--- src/rtl/udp_result_parser.sv ---
// Avalon-ST sink for the 167-word algo result packet: framing check, channel RAM write-out,
// atomic header/recon commit to CSRs. Optional irq output with macro UDP_PARSER_IRQ_EN.
module udp_result_parser #(
  parameter int unsigned HDR_WORDS   = 3,
  parameter int unsigned CH_WORDS    = 160,
  parameter int unsigned RECON_WORDS = 4
) (
  input  logic        clk,
  input  logic        rst,
  input  logic [31:0] in_data,
  output logic        in_ready,
  input  logic        in_valid,
  input  logic [1:0]  in_empty,
  input  logic        in_sop,
  input  logic        in_eop,
  input  logic [2:0]  csr_address,
  input  logic        csr_read,
  output logic [31:0] csr_readdata,
  input  logic        csr_write,
  input  logic [31:0] csr_writedata,
  output logic [7:0]  ch_wr_address,
  output logic [31:0] ch_wr_data,
  output logic        ch_wr_en,
  output logic        frame_done
`ifdef UDP_PARSER_IRQ_EN
  ,
  output logic        irq
`endif
);

  localparam int unsigned TOTAL  = HDR_WORDS + CH_WORDS + RECON_WORDS;
  localparam int unsigned CW     = $clog2(TOTAL + 1);
  localparam int unsigned LAST   = TOTAL - 1;
  localparam int unsigned CH_END = HDR_WORDS + CH_WORDS;
  localparam int unsigned AW     = 8;
  localparam int unsigned RW     = (RECON_WORDS > 1) ? $clog2(RECON_WORDS) : 1;

  typedef enum logic [2:0] {S_IDLE, S_HDR, S_CH, S_RECON, S_DROP} state_t;

  state_t          state, nstate;
  logic [CW-1:0]   word_cnt, ncnt;
  logic            beat_c, err_c, commit_c, ch_we_c, hdr0_we_c, rec_we_c;
  logic            clear_c, irq_clr_c, irq_bit;
  logic [RW-1:0]   rec_idx_c;
  logic [31:0]     hdr_sh0;
  logic [31:0]     rec_sh [RECON_WORDS-1];
  logic [31:0]     frame_cnt, err_cnt, hdr0_q;
  logic [31:0]     recon_q [RECON_WORDS];
  logic [31:0]     rd_mux_c;

  assign beat_c    = in_valid & in_ready;
  assign clear_c   = csr_write && (csr_address == 3'd0) && csr_writedata[1];
  assign irq_clr_c = csr_write && (csr_address == 3'd0) && csr_writedata[2];
  assign rec_idx_c = RW'(word_cnt - CW'(CH_END));

  // State register
  always_ff @(posedge clk or posedge rst) begin
    if (rst) begin
      state    <= S_IDLE;
      word_cnt <= '0;
    end else begin
      state    <= nstate;
      word_cnt <= ncnt;
    end
  end

  // Next-state and per-beat strobes; a sop always restarts the packet at index 0
  always_comb begin
    nstate    = state;
    ncnt      = word_cnt;
    err_c     = 1'b0;
    commit_c  = 1'b0;
    ch_we_c   = 1'b0;
    hdr0_we_c = 1'b0;
    rec_we_c  = 1'b0;
    if (beat_c) begin
      if (in_sop && in_eop) begin
        err_c  = 1'b1;
        nstate = S_IDLE;
        ncnt   = '0;
      end else if (in_sop) begin
        err_c     = (state != S_IDLE);
        hdr0_we_c = 1'b1;
        ncnt      = CW'(1);
        nstate    = (HDR_WORDS == 1) ? S_CH : S_HDR;
      end else begin
        unique case (state)
          S_IDLE: err_c = 1'b1;
          S_DROP: begin
            if (in_eop) begin
              nstate = S_IDLE;
              ncnt   = '0;
            end
          end
          default: begin
            if (in_eop && (word_cnt != CW'(LAST))) begin
              err_c  = 1'b1;
              nstate = S_IDLE;
              ncnt   = '0;
            end else begin
              ncnt = word_cnt + CW'(1);
              unique case (state)
                S_HDR: begin
                  if (word_cnt == CW'(HDR_WORDS - 1)) nstate = S_CH;
                end
                S_CH: begin
                  ch_we_c = 1'b1;
                  if (word_cnt == CW'(CH_END - 1)) nstate = S_RECON;
                end
                S_RECON: begin
                  rec_we_c = 1'b1;
                  if (word_cnt == CW'(LAST)) begin
                    ncnt = '0;
                    if (in_eop) begin
                      commit_c = 1'b1;
                      nstate   = S_IDLE;
                    end else begin
                      err_c  = 1'b1;
                      nstate = S_DROP;
                    end
                  end
                end
                default: nstate = S_IDLE;
              endcase
            end
          end
        endcase
      end
    end
  end

  // Beat capture: channel write-out and header/recon shadow registers
  always_ff @(posedge clk or posedge rst) begin
    if (rst) begin
      ch_wr_en      <= 1'b0;
      ch_wr_address <= '0;
      ch_wr_data    <= '0;
      frame_done    <= 1'b0;
      hdr_sh0       <= '0;
      for (int i = 0; i < int'(RECON_WORDS) - 1; i++) rec_sh[i] <= '0;
    end else begin
      ch_wr_en   <= ch_we_c;
      frame_done <= commit_c;
      if (ch_we_c) begin
        ch_wr_address <= AW'(word_cnt - CW'(HDR_WORDS));
        ch_wr_data    <= in_data;
      end
      if (hdr0_we_c) hdr_sh0 <= in_data;
      if (rec_we_c && (word_cnt != CW'(LAST))) rec_sh[rec_idx_c] <= in_data;
    end
  end

  // CSR registers; the last recon word is committed straight from the final beat
  always_ff @(posedge clk or posedge rst) begin
    if (rst) begin
      in_ready     <= 1'b0;
      frame_cnt    <= '0;
      err_cnt      <= '0;
      hdr0_q       <= '0;
      csr_readdata <= '0;
      for (int i = 0; i < int'(RECON_WORDS); i++) recon_q[i] <= '0;
    end else begin
      if (csr_write && (csr_address == 3'd0)) in_ready <= csr_writedata[0];
      if (clear_c)       frame_cnt <= '0;
      else if (commit_c) frame_cnt <= frame_cnt + 32'd1;
      if (clear_c)       err_cnt <= '0;
      else if (err_c)    err_cnt <= err_cnt + 32'd1;
      if (commit_c) begin
        hdr0_q <= hdr_sh0;
        for (int i = 0; i < int'(RECON_WORDS) - 1; i++) recon_q[i] <= rec_sh[i];
        recon_q[RECON_WORDS-1] <= in_data;
      end
      if (csr_read) csr_readdata <= rd_mux_c;
    end
  end

  always_comb begin
    rd_mux_c = '0;
    unique case (csr_address)
      3'd0:    rd_mux_c = {28'd0, irq_bit, 2'b00, in_ready};
      3'd1:    rd_mux_c = frame_cnt;
      3'd2:    rd_mux_c = err_cnt;
      3'd3:    rd_mux_c = hdr0_q;
      3'd4:    rd_mux_c = recon_q[0];
      3'd5:    rd_mux_c = recon_q[1];
      3'd6:    rd_mux_c = recon_q[2];
      default: rd_mux_c = recon_q[3];
    endcase
  end

`ifdef UDP_PARSER_IRQ_EN
  // Commit has priority over a same-cycle clear so a fresh frame is never lost
  always_ff @(posedge clk or posedge rst) begin
    if (rst)            irq <= 1'b0;
    else if (commit_c)  irq <= 1'b1;
    else if (irq_clr_c) irq <= 1'b0;
  end
  assign irq_bit = irq;

  logic unused_ok;
  assign unused_ok = ^{in_empty, csr_writedata[31:3]};
`else
  assign irq_bit = 1'b0;

  logic unused_ok;
  assign unused_ok = ^{in_empty, csr_writedata[31:3], irq_clr_c};
`endif

endmodule

--- config.mk ---
export PLATFORM = ihp-sg13g2
export DESIGN_NAME = udp_result_parser
export DESIGN_NICKNAME = d
export VERILOG_FILES = /design/src/rtl/udp_result_parser.sv
export SDC_FILE = /design/constraint.sdc
export NUM_CORES = 1
export LEC_CHECK = 0
export BUFFER_PORTS_ARGS = -buffer_cell sg13g2_buf_2
export CORE_AREA = 20 20 282 285
export DETAILED_ROUTE_END_ITERATION = 10
export DIE_AREA = 0 0 302 305
export PLACE_DENSITY = 0.75
export SLEW_MARGIN = 25
export SYNTH_ARGS = -nofsm -noshare
export SYNTH_HDL_FRONTEND = slang
export SYNTH_SLANG_ARGS = --single-unit
export TNS_END_PERCENT = 1
--- constraint.sdc ---
create_clock -name clk -period 11.82 [get_ports clk]
set_clock_uncertainty 0.15 [all_clocks]
set_input_delay 2.364 -clock clk [delete_from_list [all_inputs] [get_ports clk]]
set_output_delay 2.364 -clock clk [all_outputs]
set_load 0.01 [all_outputs]
[Word level (Yosys, flattened, before mapping)]
Index checks and enable logic that the tools add are counted.
Operators by class
  $add $sub $neg: 5
  order comparisons: 2
  equality and inequality tests: 19
  mux-type cells: 56
  bitwise operators: 2
  reduce and logical (&&, ||, !) cells: 14
Operator list (count)
  case mux 32 bit (7 select lines): 1
  2-to-1 mux 32 bit: 5
  bitwise mux 96 bit: 1
  adder 32 x 1 -> 32 bit (second input constant): 2
  demux 32 bit (select 2 bit): 1
  2-to-1 mux 8 bit: 6
  2-to-1 mux 1 bit: 30
  2-to-1 mux 3 bit: 8
  inequality test 6 x 5 -> 1 bit (second input constant): 3
  equality test 8 bit (second input constant): 2
  case mux 8 bit (2 select lines): 1
  equality test 3 x 2 -> 1 bit (second input constant): 4
  equality test 3 bit (second input constant): 4
  case mux 3 bit (3 select lines): 1
  adder 8 x 1 -> 8 bit (second input constant): 1
  equality test 8 x 2 -> 1 bit (second input constant): 1
  inequality test 8 bit (second input constant): 1
  subtractor 8 x 2 -> 8 bit (second input constant): 1
  equality test 3 x 1 -> 1 bit (second input constant): 2
  logical AND 1 bit: 6
  logical NOT 3 bit: 2
  case mux 3 bit (2 select lines): 1
  AND reduction 6 bit: 1
  inequality test 4 bit (second input constant): 1
  other kinds (11): 12
Storage, ports and cells
  bits in registers: 438
  output and inout port bits: 75
  word-level logic and storage cells: 117

[Longest topological paths before layout]
Gate-level depths: netlist of the first run.
  depth in word-level cells: 10
  mapped depth: 12
  mapped depth without buffers: 6

[Least setup slack after synthesis of the first run]
Ideal clock, no wire load.
  path kind: input to register
  from: input port in_eop
  to: register frame_cnt[28]
  arrival: 3384 ps
  data required time: 11549 ps
  setup slack: 8166 ps
  cell stages on the path: 10
  buffers on the path: 4
  cell sequence: buf_2 > inv_1 > or4_1 > nor3_2 > buf_4 > nand3_1 > buf_4 > buf_16 > or3_1 > a21oi_2
On the way
  word-level cells in the longest chain between the ends: 9
  elaborated cells on any way between the ends: 11
  classes of those cells: mux: 8; reduce/logical: 3
RTL lines
  from (decl): RTL line 15  | input logic in_eop,
  2-to-1 mux 1 bit: RTL line 114  | if (in_eop) begin
  2-to-1 mux 1 bit: RTL line 112  | if (word_cnt == CW'(LAST)) begin
  2-to-1 mux 1 bit: RTL line 102  | unique case (state)
  2-to-1 mux 1 bit: RTL line 96  | if (in_eop && (word_cnt != CW'(LAST))) begin
  2-to-1 mux 1 bit: RTL line 87  | unique case (state)
  2-to-1 mux 1 bit: RTL line 81  | end else if (in_sop) begin
  2-to-1 mux 1 bit (*): RTL line 77  | if (in_sop && in_eop) begin
  2-to-1 mux 1 bit (*): RTL line 76  | if (beat_c) begin
  nonzero test 2 bit (no line) (*)
  to (signal assigned): RTL line 165  | else if (commit_c) frame_cnt <= frame_cnt + 32'd1;
  to (decl): RTL line 47  | logic [31:0] frame_cnt, err_cnt, hdr0_q;
Mark *: on every way between the ends. The rest lies on a longest branch, timed or not.
A chain may end at the register's enable or synchronous reset.

==> out/metrics.csv, run 1 <==
stage;metric;value;unit
route;Post-route DRC;0;
yosys;Mapped Area;37300;um^2
sta;RSZ-0062 raised after global routing;no;
route;Metal4 WL;1040;um
route;sum of routed wire segments on Metal2;34100;um
layout;layout filler cell count;3271;
run;max cap viols;0;
outcome;run status;finished clean;
critical_path;critical path required time;11.84;ns
die;initial core utilization;54.7;%
yosys;Warnings, synthesis;1;
clock_network;TritonCTS clock tree;done;
sta;maximum clock frequency;227;MHz
sta;Min Hold Slack;0.142;ns
sta;fin crit share;37.2;%
yosys;Netlist cell types;41;
critical_path;CP max stage cell;buf_1;
die;Die Ht;305;um
yosys;synth cell count leaders;dfrbpq_1 (438), mux2_1 (386), buf_1 (87);
clock_network;hold_buf cts;0;
power_and_ir_drop;peak supply drop;1910;uV
critical_path;WS Path Type;primary input to asynchronous set/reset pin;
die;# rows;69;
route;Iteration-0 DRC Markers;646;
route;ANT nets after route;0;
yosys;most common cell in the netlist;dfrbpq_1;
critical_path;crit-path max cell delay;0.25;ns
power_and_ir_drop;post-layout power;0.00362;W
route;vias per cell;7.01;
layout;share of layout cells above drive strength 1;11.0;%
clock_network;total CTS buffers;64;
yosys;syn_nets;1696;
die;core area;68200;um^2
worst_hold_path;Min-Delay Path Class;flop to flop;
yosys;Yosys top cell by area;dfrbpq_1;
yosys;post-synth top area share;57.5;%
clock_network;post-cts sizing count;0;
clock_network;clock sink count;438;
critical_path;Critical Path Fanout Max;8;
placed_design;gpl congestion;0.495;
die;tap cells;0;
critical_path;most used cell, CP;buf_1;
layout;# nets final;1860;
sta;Setup TNS Final;0;ns
route;drt total wl;62200;um
critical_path;cell family with most CP delay;buffers and inverters;
yosys;Synth Area per Inst;23.1;um^2
yosys;register area share after synthesis;57.5;%
critical_path;CP Launch Type;primary input;
global_routing;vias in the first global route;13300;
yosys;Mapped Cells;1620;
placed_design;dpl hpwl;46500;um
yosys;main flop type after synthesis;dfrbpq_1;
critical_path;arrival time worst endpoint;4.41;ns
clock_network;CTS clk-pin slew, worst paths;0.03;ns
sta;Max-Slew Margin vs Limit;71.1;%
route;DR WL Metal3;27100;um
global_routing;number of antenna violations at the first check in global routing;0;
sta;pins over their fanout limit;0;
route;via count;12500;
critical_path;Crit path buffers/inverters;10;
die;die area;92100;um^2
clock_network;Setup Fix Bufs, Post-CTS;0;
placed_design;# port buffers;118;
route;DR pass1 iterations;4;
clock_network;worst skew pair latency;0.34;ns
power_and_ir_drop;Pleak;2050;nW
clock_network;Root Buffer;buf_8;
global_routing;grt total ovfl;0;
layout;Area Overhead vs Synth;6.78;%
global_routing;largest net degree at the start of global routing;9;
sta;Slew @ Worst Pin;0.724;ns
sta;min cycle time layout;4.40;ns
die;I/O pins;151;
power_and_ir_drop;Power Dens Cells;90.9;nW/um^2
route;mean routed wirelength per cell;34.8;um
clock_network;H-tree Lvls;3;
sta;Final Hold Viols;0;
global_routing;first-pass GRT wire length;96300;um
sta;setup violators final;0;
die;Die X;302;um
critical_path;cells along the critical path;buf_2, inv_1, buf_1, buf_1, buf_1, buf_1, buf_1, buf_1, buf_1, buf_1;
global_routing;Overall Global Routing Usage;8.74;%
clock_network;Max Buffers Root-to-Sink;3;
layout;n_diodes;0;
critical_path;CP endpoint kind;asynchronous set/reset pin;
yosys;top post-synthesis cells by area;dfrbpq_1 (57%), mux2_1 (19%), buf_8 (2.8%), mux4_1 (1.8%), buf_1 (1.7%);
yosys;synthesized flop and latch total;438;
sta;Max Slew Vio Count;0;
-- worst paths after layout --
path                                   from  slack, ns  cells after the start          endpoint
max                                     rst       7.42                     10  csr_readdata[15]
min                        csr_readdata[18]       0.14                      2  csr_readdata[18]
max reg2reg                     word_cnt[1]       8.81                      7      recon_q[111]
min reg2reg                csr_readdata[18]       0.14                      2  csr_readdata[18]
max in group clk                     in_eop       7.50                      8        rec_sh[79]
min in group asynchronous               rst       2.19                      2  ch_wr_address[5]
-- where the power goes --
group / internal (W) / total, W / switching, W
Clock: 0.000740 / 0.00115 / 0.000412
Combinational: 0.000121 / 0.000241 / 0.000119
Sequential: 0.00218 / 0.00223 / 0.0000501
Total: 0.00304 / 0.00362 / 0.000581
-- final cells by class --
| class | count | area (um^2) | area share [%] |
|---|---|---|---|
| clock buffers | 65 | 2750 | 6.90 |
| clock inverters | 1 | 7.26 | 0.0182 |
| inverters | 20 | 109 | 0.273 |
| multi-input cells | 961 | 13200 | 33.0 |
| flip-flops and latches | 438 | 21500 | 53.8 |
| repair buffers | 299 | 2380 | 5.98 |
-- registers in the layout, summed over array words and instances, names as in the netlist, 3 cells and up --
name and flops:
rec_sh 96, hdr0_q 32, csr_readdata 32, state 3, err_cnt 32, ch_wr_address 8
frame_cnt 32, word_cnt 8, hdr_sh0 32, ch_wr_data 32, recon_q 128
-- tightest hold or removal path, stage by stage (launching register included) --
cell      delay [ns]
dfrbpq_1        0.17
inv_1           0.04
o21ai_1         0.05
-- routing by layer --
layer	vias up	track usage, %	part of all wire (%)
Metal5	-	0	0
Metal4	0	0	1.7
Metal3	184	13.9	44
Metal2	5980	21.8	55
Metal1	6348	-	-
-- cells in the final DEF, fill, tap and decap left out, types with 2 or more instances in the layout --
cell and n:
dfrbpq_1 438, mux2_1 386, buf_1 181, buf_2 118
nor2_1 86, o21ai_1 67, a21oi_1 62, buf_16 56
nand2_1 54, a22oi_1 39, nor2b_1 34, nand3_1 32
and2_1 28, xor2_1 26, inv_1 20, or3_1 19
mux4_1 18, nand4_1 17, xnor2_1 15, a221oi_1 15
nor3_1 9, and4_1 9, buf_8 9, nor4_1 8
a21o_1 6, or2_1 5, and3_1 5, or4_1 4
nand2b_1 3, nor2b_2 2, nand3b_1 2, nor4_2 2
-- per-stage QoR --
stage / worst slack (ns) / instance area (um^2) / cells / util, %
floorplan: 1.74 / 37300 / 1620 / -
global placement: 7.14 / 37100 / 1718 / 54.4
finish: 7.42 / 39900 / 1784 / 58.4
CTS: 7.44 / 39900 / 1784 / 58.4
global route: 7.31 / 39900 / 1784 / 58.4
detailed placement: 7.08 / 37100 / 1718 / 54.4
-- logic make-up (layout without fill, tap and decap cells) --
kind of cell | after synthesis | in the layout | synth area share [%]
compound gates | 190 | 190 | 5.09
xor+xnor | 41 | 41 | 1.59
buf+inv | 221 | 385 | 7.28
flops | 438 | 438 | 57.5
mux | 405 | 405 | 20.6
simple gates | 325 | 325 | 7.93
Note: power is estimated with default switching activity, not from simulation.
==> run 2: changes to the inputs <==
Clock period 11.82 ns to 4.45 ns, I/O delays scaled along.
==> out/metrics.csv, run 2 (synthesis gave the netlist of run 1 again) <==
stage;metric;value;unit;change
global_routing;first-pass GRT wire length;97800;um;+1.6%
power_and_ir_drop;Internal;0.00808;W;+170%
clock_network;Setup Fix Bufs, Post-CTS;0;;unchanged
route;vias per cell;6.97;;-0.66%
power_and_ir_drop;Combinational Power Share;6.7;%;about the same
sta;pins over their fanout limit;0;;unchanged
clock_network;Root Buffer;buf_8;;
critical_path;CP Capture Point;rec_sh[46];;
placed_design;# port buffers;118;;unchanged
power_and_ir_drop;P_sw;0.00154;W;+160%
die;I/O pins;151;;unchanged
route;drt total wl;62500;um;+0.57%
sta;maximum clock frequency;377;MHz;
die;Die Ht;305;um;unchanged
critical_path;Reg2Reg Launch Point;word_cnt[1];;
route;Post-route DRC;0;;unchanged
layout;most common cell after layout, fill and taps aside;dfrbpq_1;;
route;DR WL Metal3;27800;um;+2.9%
power_and_ir_drop;peak supply drop;2450;uV;+28%
die;tap cells;0;;unchanged
layout;# nets final;1865;;+0.27%
route;sum of routed wire segments on Metal2;33600;um;-1.3%
power_and_ir_drop;Sw Ratio;16.0;%;-0.042 points
critical_path;Critical Path Source;in_eop;;
sta;min cycle time layout;2.65;ns;
route;mean routed wirelength per cell;34.9;um;+0.29%
global_routing;Overall Global Routing Usage;8.87;%;+0.14 points
layout;Non-Filler Instances;1789;;+0.28%
critical_path;reg2reg setup slack;1.85;ns;-6.96 ns
sta;Final Hold Viols;0;;unchanged
placed_design;dpl hpwl;46700;um;+0.49%
clock_network;H-tree Lvls;3;;unchanged
outcome;run status;finished clean;;
clock_network;post-cts sizing count;0;;unchanged
critical_path;WS Path Type;primary input to flop;;
route;Iteration-0 DRC Markers;520;;-20%
clock_network;clock sink count;438;;unchanged
critical_path;RR Endpoint;recon_q[105];;
critical_path;critical path required time;4.51;ns;-7.33 ns
critical_path;worst r2r path cells;7;;unchanged
layout;register area;21500;um^2;unchanged
critical_path;Critical Path Fanout Max;8;;unchanged
layout;commonest non-fill, non-tap cells in the layout;dfrbpq_1 (438), mux2_1 (386), buf_1 (171);;
power_and_ir_drop;clock network power share;31.8;%;about the same
layout;layout filler cell count;3214;;-1.7%
clock_network;worst skew pair latency;0.34;ns;about the same
critical_path;arrival time worst endpoint;2.71;ns;-1.70 ns
critical_path;CP endpoint kind;flop;;
layout;max reg flops;128;;unchanged
placed_design;placed standard-cell area;37200;um^2;+0.20%
route;Metal4 WL;1060;um;+2.5%
clock_network;total CTS buffers;64;;unchanged
power_and_ir_drop;Pleak;2060;nW;+0.30%
sta;Setup TNS Final;0;ns;unchanged
route;via count;12500;;-0.38%
sta;fin crit share;59.5;%;
run;max cap viols;0;;unchanged
placed_design;gpl congestion;0.494;;-0.18%
worst_hold_path;Hold Path Origin;csr_readdata[18];;
global_routing;number of antenna violations at the first check in global routing;0;;unchanged
die;Die X;302;um;unchanged
sta;RSZ-0062 raised after global routing;no;;
power_and_ir_drop;Power Dens Cells;241;nW/um^2;+160%
layout;n_diodes;0;;unchanged
power_and_ir_drop;post-layout power;0.00962;W;+170%
route;DR pass1 iterations;5;;+1
die;die area;92100;um^2;unchanged
clock_network;hold_buf cts;0;;unchanged
route;ANT nets after route;0;;unchanged
sta;Slew @ Worst Pin;0.645;ns;-0.0794 ns
layout;area occupied by multi-input gates;13200;um^2;unchanged
sta;Min Hold Slack;0.137;ns;-0.00508 ns
global_routing;grt total ovfl;0;;unchanged
clock_network;CTS clk-pin slew, worst paths;0.03;ns;about the same
die;core area;68200;um^2;unchanged
sta;Max Slew Vio Count;0;;unchanged
worst_hold_path;Min-Delay Path Class;flop to flop;;
critical_path;CP Launch Type;primary input;;
global_routing;vias in the first global route;13600;;+1.7%
layout;fin area;40000;um^2;+0.19%
clock_network;TritonCTS clock tree;done;;
layout;most flop-heavy register;recon_q;;
layout;share of layout cells above drive strength 1;11.9;%;+0.86 points
sta;setup violators final;0;;unchanged
power_and_ir_drop;sequential share of power;61.6;%;about the same
layout;Top Registers;recon_q x128, rec_sh x96;;
layout;Area Overhead vs Synth;6.98;%;
die;# rows;69;;unchanged
global_routing;largest net degree at the start of global routing;9;;unchanged
clock_network;Max Buffers Root-to-Sink;3;;unchanged
sta;Max-Slew Margin vs Limit;74.3;%;+3.2 points
placed_design;placed cells;1723;;+0.29%
die;initial core utilization;54.7;%;unchanged
==> run 2: cell count changes in the layout (fill, tap and decap cells not counted) <==
cell	delta
buf_2	+14
buf_1	-10
buf_4	+1
inv_1	-1
inv_4	+1
==> run 2: layout make-up <==
class,count,area share [%]
timing repair buffer,304,6.14
clock buffer,65,6.89
sequential,438,53.7
clock inverter,1,0.0182
inverter,20,0.286
multi-input combinational,961,33.0
==> run 2: through the flow <==
step                setup slack (ns)  utilization (%)
finish                          1.80             58.6
global route                    1.62             58.6
CTS                             1.77             58.6
detailed placement              1.40             54.5
global placement                1.47             54.5
floorplan                       1.32                -
==> run 2: how the worst min path moves through the flow <==
stage,slack [ns],to,depth (start not counted)
after floorplan,0.14,frame_cnt[31],2
after global placement,0.13,csr_readdata[18],2
after detailed placement,0.13,csr_readdata[18],2
after CTS,0.14,csr_readdata[18],2
after global routing,0.16,csr_readdata[18],2
final,0.14,csr_readdata[18],2
==> run 2: layer usage <==
| layer | vias up | global-route usage, % | share of wire (%) |
|---|---|---|---|
| Metal4 | 0 | 0.0689 | 1.7 |
| Metal3 | 189 | 14.5 | 45 |
| Metal2 | 5910 | 21.6 | 54 |
| Metal5 | - | 0 | 0 |
| Metal1 | 6365 | - | - |
==> run 2: power groups by stage <==
stage	sequential, W	clock, W	combinational (W)
floorplan	0.00597	0	0.000463
global placement	0.00596	0	0.000635
detailed placement	0.00597	0	0.000645
CTS	0.00593	0.00307	0.000651
global route	0.00595	0.00320	0.000706
finish	0.00592	0.00306	0.000640
==> run 2: critical path, stage by stage <==
cell	delay, ns
buf_2	0.09
nor3_1	0.16
and2_1	0.14
nand3_1	0.14
nor3_1	0.37
buf_1	0.34
buf_1	0.33
mux2_1	0.22
==> run 3: changes to the inputs <==
Settings changed: ABC_AREA set to 1, CORE_AREA 20 20 282 285 to 20 20 276 279, DIE_AREA 0 0 302 305 to 0 0 296 299, PLACE_DENSITY 0.75 to 0.76.
Clock period 4.45 ns to 2.14 ns, I/O delays scaled along.
==> out/metrics.csv, run 3 <==
stage;metric;value;unit;change
outcome;run status;finished clean;;
global_routing;grt Metal3 use;16.1;%;+1.6 points
route;ANT nets after route;0;;unchanged
yosys;Synth Area per Inst;18.6;um^2;-19%
layout;share of layout cells above drive strength 1;12.0;%;+0.10 points
yosys;synth cell count leaders;dfrbpq_1 (438), nand2_1 (228), nor2_1 (195);;
critical_path;CP max stage cell;nand2_1;;
die;Die Ht;299;um;-2.0%
die;core area;64800;um^2;-5.0%
layout;fin area;39500;um^2;-1.2%
die;die area;88500;um^2;-3.9%
layout;register area;21500;um^2;unchanged
global_routing;grt total ovfl;0;;unchanged
route;mean routed wirelength per cell;31.9;um;-8.7%
yosys;Netlist cell types;34;;-17%
route;Post-route DRC;0;;unchanged
route;DR pass1 iterations;5;;unchanged
sta;pins over their fanout limit;0;;unchanged
yosys;post-synth top area share;62.7;%;+5.2 points
route;via count;14700;;+18%
sta;maximum clock frequency;520;MHz;
placed_design;dpl hpwl;53000;um;+14%
layout;Area Overhead vs Synth;15.2;%;
global_routing;global-route track usage on Metal4;0.204;%;+0.14 points
yosys;Yosys top cell by area;dfrbpq_1;;
sta;setup violators final;0;;unchanged
layout;# nets final;2260;;+21%
yosys;Mapped Area;34200;um^2;-8.3%
power_and_ir_drop;peak supply drop;9810;uV;+300%
yosys;syn_nets;1917;;+13%
sta;Min Hold Slack;0.117;ns;-0.0193 ns
global_routing;number of antenna violations at the first check in global routing;0;;unchanged
route;vias per cell;6.71;;-3.7%
sta;setup ws final;0.216;ns;-1.59 ns
critical_path;crit-path max cell delay;0.28;ns;-0.09 ns
layout;max reg flops;128;;unchanged
global_routing;first-pass GRT wire length;106000;um;+8.4%
die;tap cells;0;;unchanged
yosys;main flop type after synthesis;dfrbpq_1;;
layout;area occupied by multi-input gates;11000;um^2;-16%
sta;min cycle time layout;1.92;ns;
clock_network;Max Buffers Root-to-Sink;3;;unchanged
global_routing;Most Used Layer, Global Route;Metal2;;
clock_network;clock sink count;438;;unchanged
critical_path;critical path required time;2.19;ns;-2.32 ns
die;# rows;67;;-2.9%
power_and_ir_drop;post-layout power;0.0205;W;+110%
layout;n_diodes;0;;unchanged
sta;Setup TNS Final;0;ns;unchanged
critical_path;WS Path Type;flop to flop;;
sta;Slew @ Worst Pin;0.333;ns;-0.312 ns
power_and_ir_drop;Pleak;1860;nW;-9.7%
critical_path;CP endpoint kind;flop;;
clock_network;total CTS buffers;64;;unchanged
yosys;most common cell in the netlist;dfrbpq_1;;
placed_design;gpl congestion;0.511;;+3.6%
critical_path;cells along the critical path;inv_1, nor3_1, nand3_1, nor3_1, nand2_1, buf_2, buf_1, o21ai_1;;
global_routing;Overall Global Routing Usage;10.1;%;+1.2 points
layout;Top Registers;recon_q x128, rec_sh x96;;
sta;fin crit share;89.9;%;
placed_design;# port buffers;118;;unchanged
route;drt total wl;69600;um;+11%
global_routing;vias in the first global route;14900;;+9.7%
die;Die X;296;um;-2.0%
sta;Final Hold Viols;0;;unchanged
run;max cap viols;0;;unchanged
global_routing;largest net degree at the start of global routing;9;;unchanged
clock_network;hold_buf cts;0;;unchanged
placed_design;placed standard-cell area;36700;um^2;-1.3%
global_routing;Metal2 Usage GRT;25.1;%;+3.5 points
sta;RSZ-0062 raised after global routing;no;;
worst_hold_path;Min-Delay Path Class;primary input to flop;;
critical_path;CP Launch Type;flop;;
yosys;top post-synthesis cells by area;dfrbpq_1 (63%), mux2_1 (5.9%), nand2_1 (4.8%), o21ai_1 (4.4%), nor2_1 (4.1%);;
yosys;synthesized flop and latch total;438;;unchanged
sta;Max Slew Vio Count;0;;unchanged
clock_network;Root Buffer;buf_8;;
clock_network;worst skew pair latency;0.35;ns;about the same
clock_network;Setup Fix Bufs, Post-CTS;0;;unchanged
clock_network;CTS clk-pin slew, worst paths;0.03;ns;about the same
clock_network;H-tree Lvls;3;;unchanged
yosys;register area share after synthesis;62.7;%;+5.2 points
layout;layout filler cell count;3105;;-3.4%
route;Iteration-0 DRC Markers;966;;+86%
placed_design;Placement Setup Slack;0.0831;ns;-1.32 ns
yosys;Warnings, synthesis;1;;unchanged
die;I/O pins;151;;unchanged
yosys;Mapped Cells;1841;;+14%
clock_network;post-cts sizing count;0;;unchanged
layout;commonest non-fill, non-tap cells in the layout;dfrbpq_1 (438), nand2_1 (228), buf_1 (213);;
power_and_ir_drop;Power Dens Cells;519;nW/um^2;+120%
die;initial core utilization;52.9;%;-1.9 points
clock_network;TritonCTS clock tree;done;;
critical_path;Critical Path Fanout Max;8;;unchanged
layout;most common cell after layout, fill and taps aside;dfrbpq_1;;
critical_path;most used cell, CP;nor3_1;;
layout;most flop-heavy register;recon_q;;
critical_path;arrival time worst endpoint;1.97;ns;-0.74 ns
sta;Max-Slew Margin vs Limit;86.7;%;+12 points
## run 3: changes by cell type after synthesis, moves of 43 or more
cell and delta:
a21oi_1 +77, nor3_1 +44, buf_8 -43, o21ai_1 +99, mux2_1 -275, nand2_1 +174, inv_1 +138, nor2_1 +109
## run 3: path summary, 6_finish.rpt
kind | start | end | slack [ns] | cells past startpoint
worst max-delay path | state[1] | rec_sh[3] | 0.22 | 8
worst min-delay path | in_data[17] | hdr_sh0[17] | 0.12 | 3
worst max register to register | state[1] | rec_sh[3] | 0.22 | 8
worst min register to register | rec_sh[91] | recon_q[123] | 0.14 | 2
max in group asynchronous | rst | recon_q[26] | 0.99 | 5
min in group asynchronous | rst | rec_sh[11] | 0.26 | 3
## run 3: routing by layer
layer / part of all wire (%) / vias to the layer above / wire (um)
Metal1: - / 7260 / -
Metal2: 52 / 6991 / 36200
Metal3: 44 / 398 / 30900
Metal4: 3.6 / 2 / 2490
Metal5: 0.010 / - / 7
## run 3: kinds of logic after synthesis
| group | Yosys count | share of synthesized area [%] |
|---|---|---|
| and+or+nand+nor | 615 | 14.6 |
| xor gates and xnor gates | 7 | 0.297 |
| DFF | 438 | 62.7 |
| buffers and inverters | 266 | 5.10 |
| muxes | 111 | 5.88 |
| AOI/OAI and AO/OA | 404 | 11.5 |
## run 3: layout make-up
cell class | instances | share of cell area [%]
clock inverter | 1 | 0.0184
sequential | 438 | 54.4
timing repair buffer | 381 | 8.35
clock buffer | 65 | 6.98
inverter | 162 | 2.29
multi-input combinational | 1137 | 28.0
## run 3: power breakdown
part / internal, W / switching [W]
clock: 0.00409 / 0.00226
combinational: 0.000627 / 0.000937
sequential: 0.0123 / 0.000325
total: 0.0170 / 0.00353
## run 3: worst max-delay path: cells and delay by family (launching register included)
family,cells,cell delay (ns)
buf+inv,3,0.41
simple gates,4,0.88
flops,1,0.20
compound gates,1,0.13
## run 3: metrics by stage
step | std cells | utilization, %
3_5_place_dp | 2118 | 56.6
2_1_floorplan | 1841 | -
3_3_place_gp | 2118 | 56.6
5_1_grt | 2184 | 60.9
6_report | 2184 | 60.9
4_1_cts | 2184 | 60.9
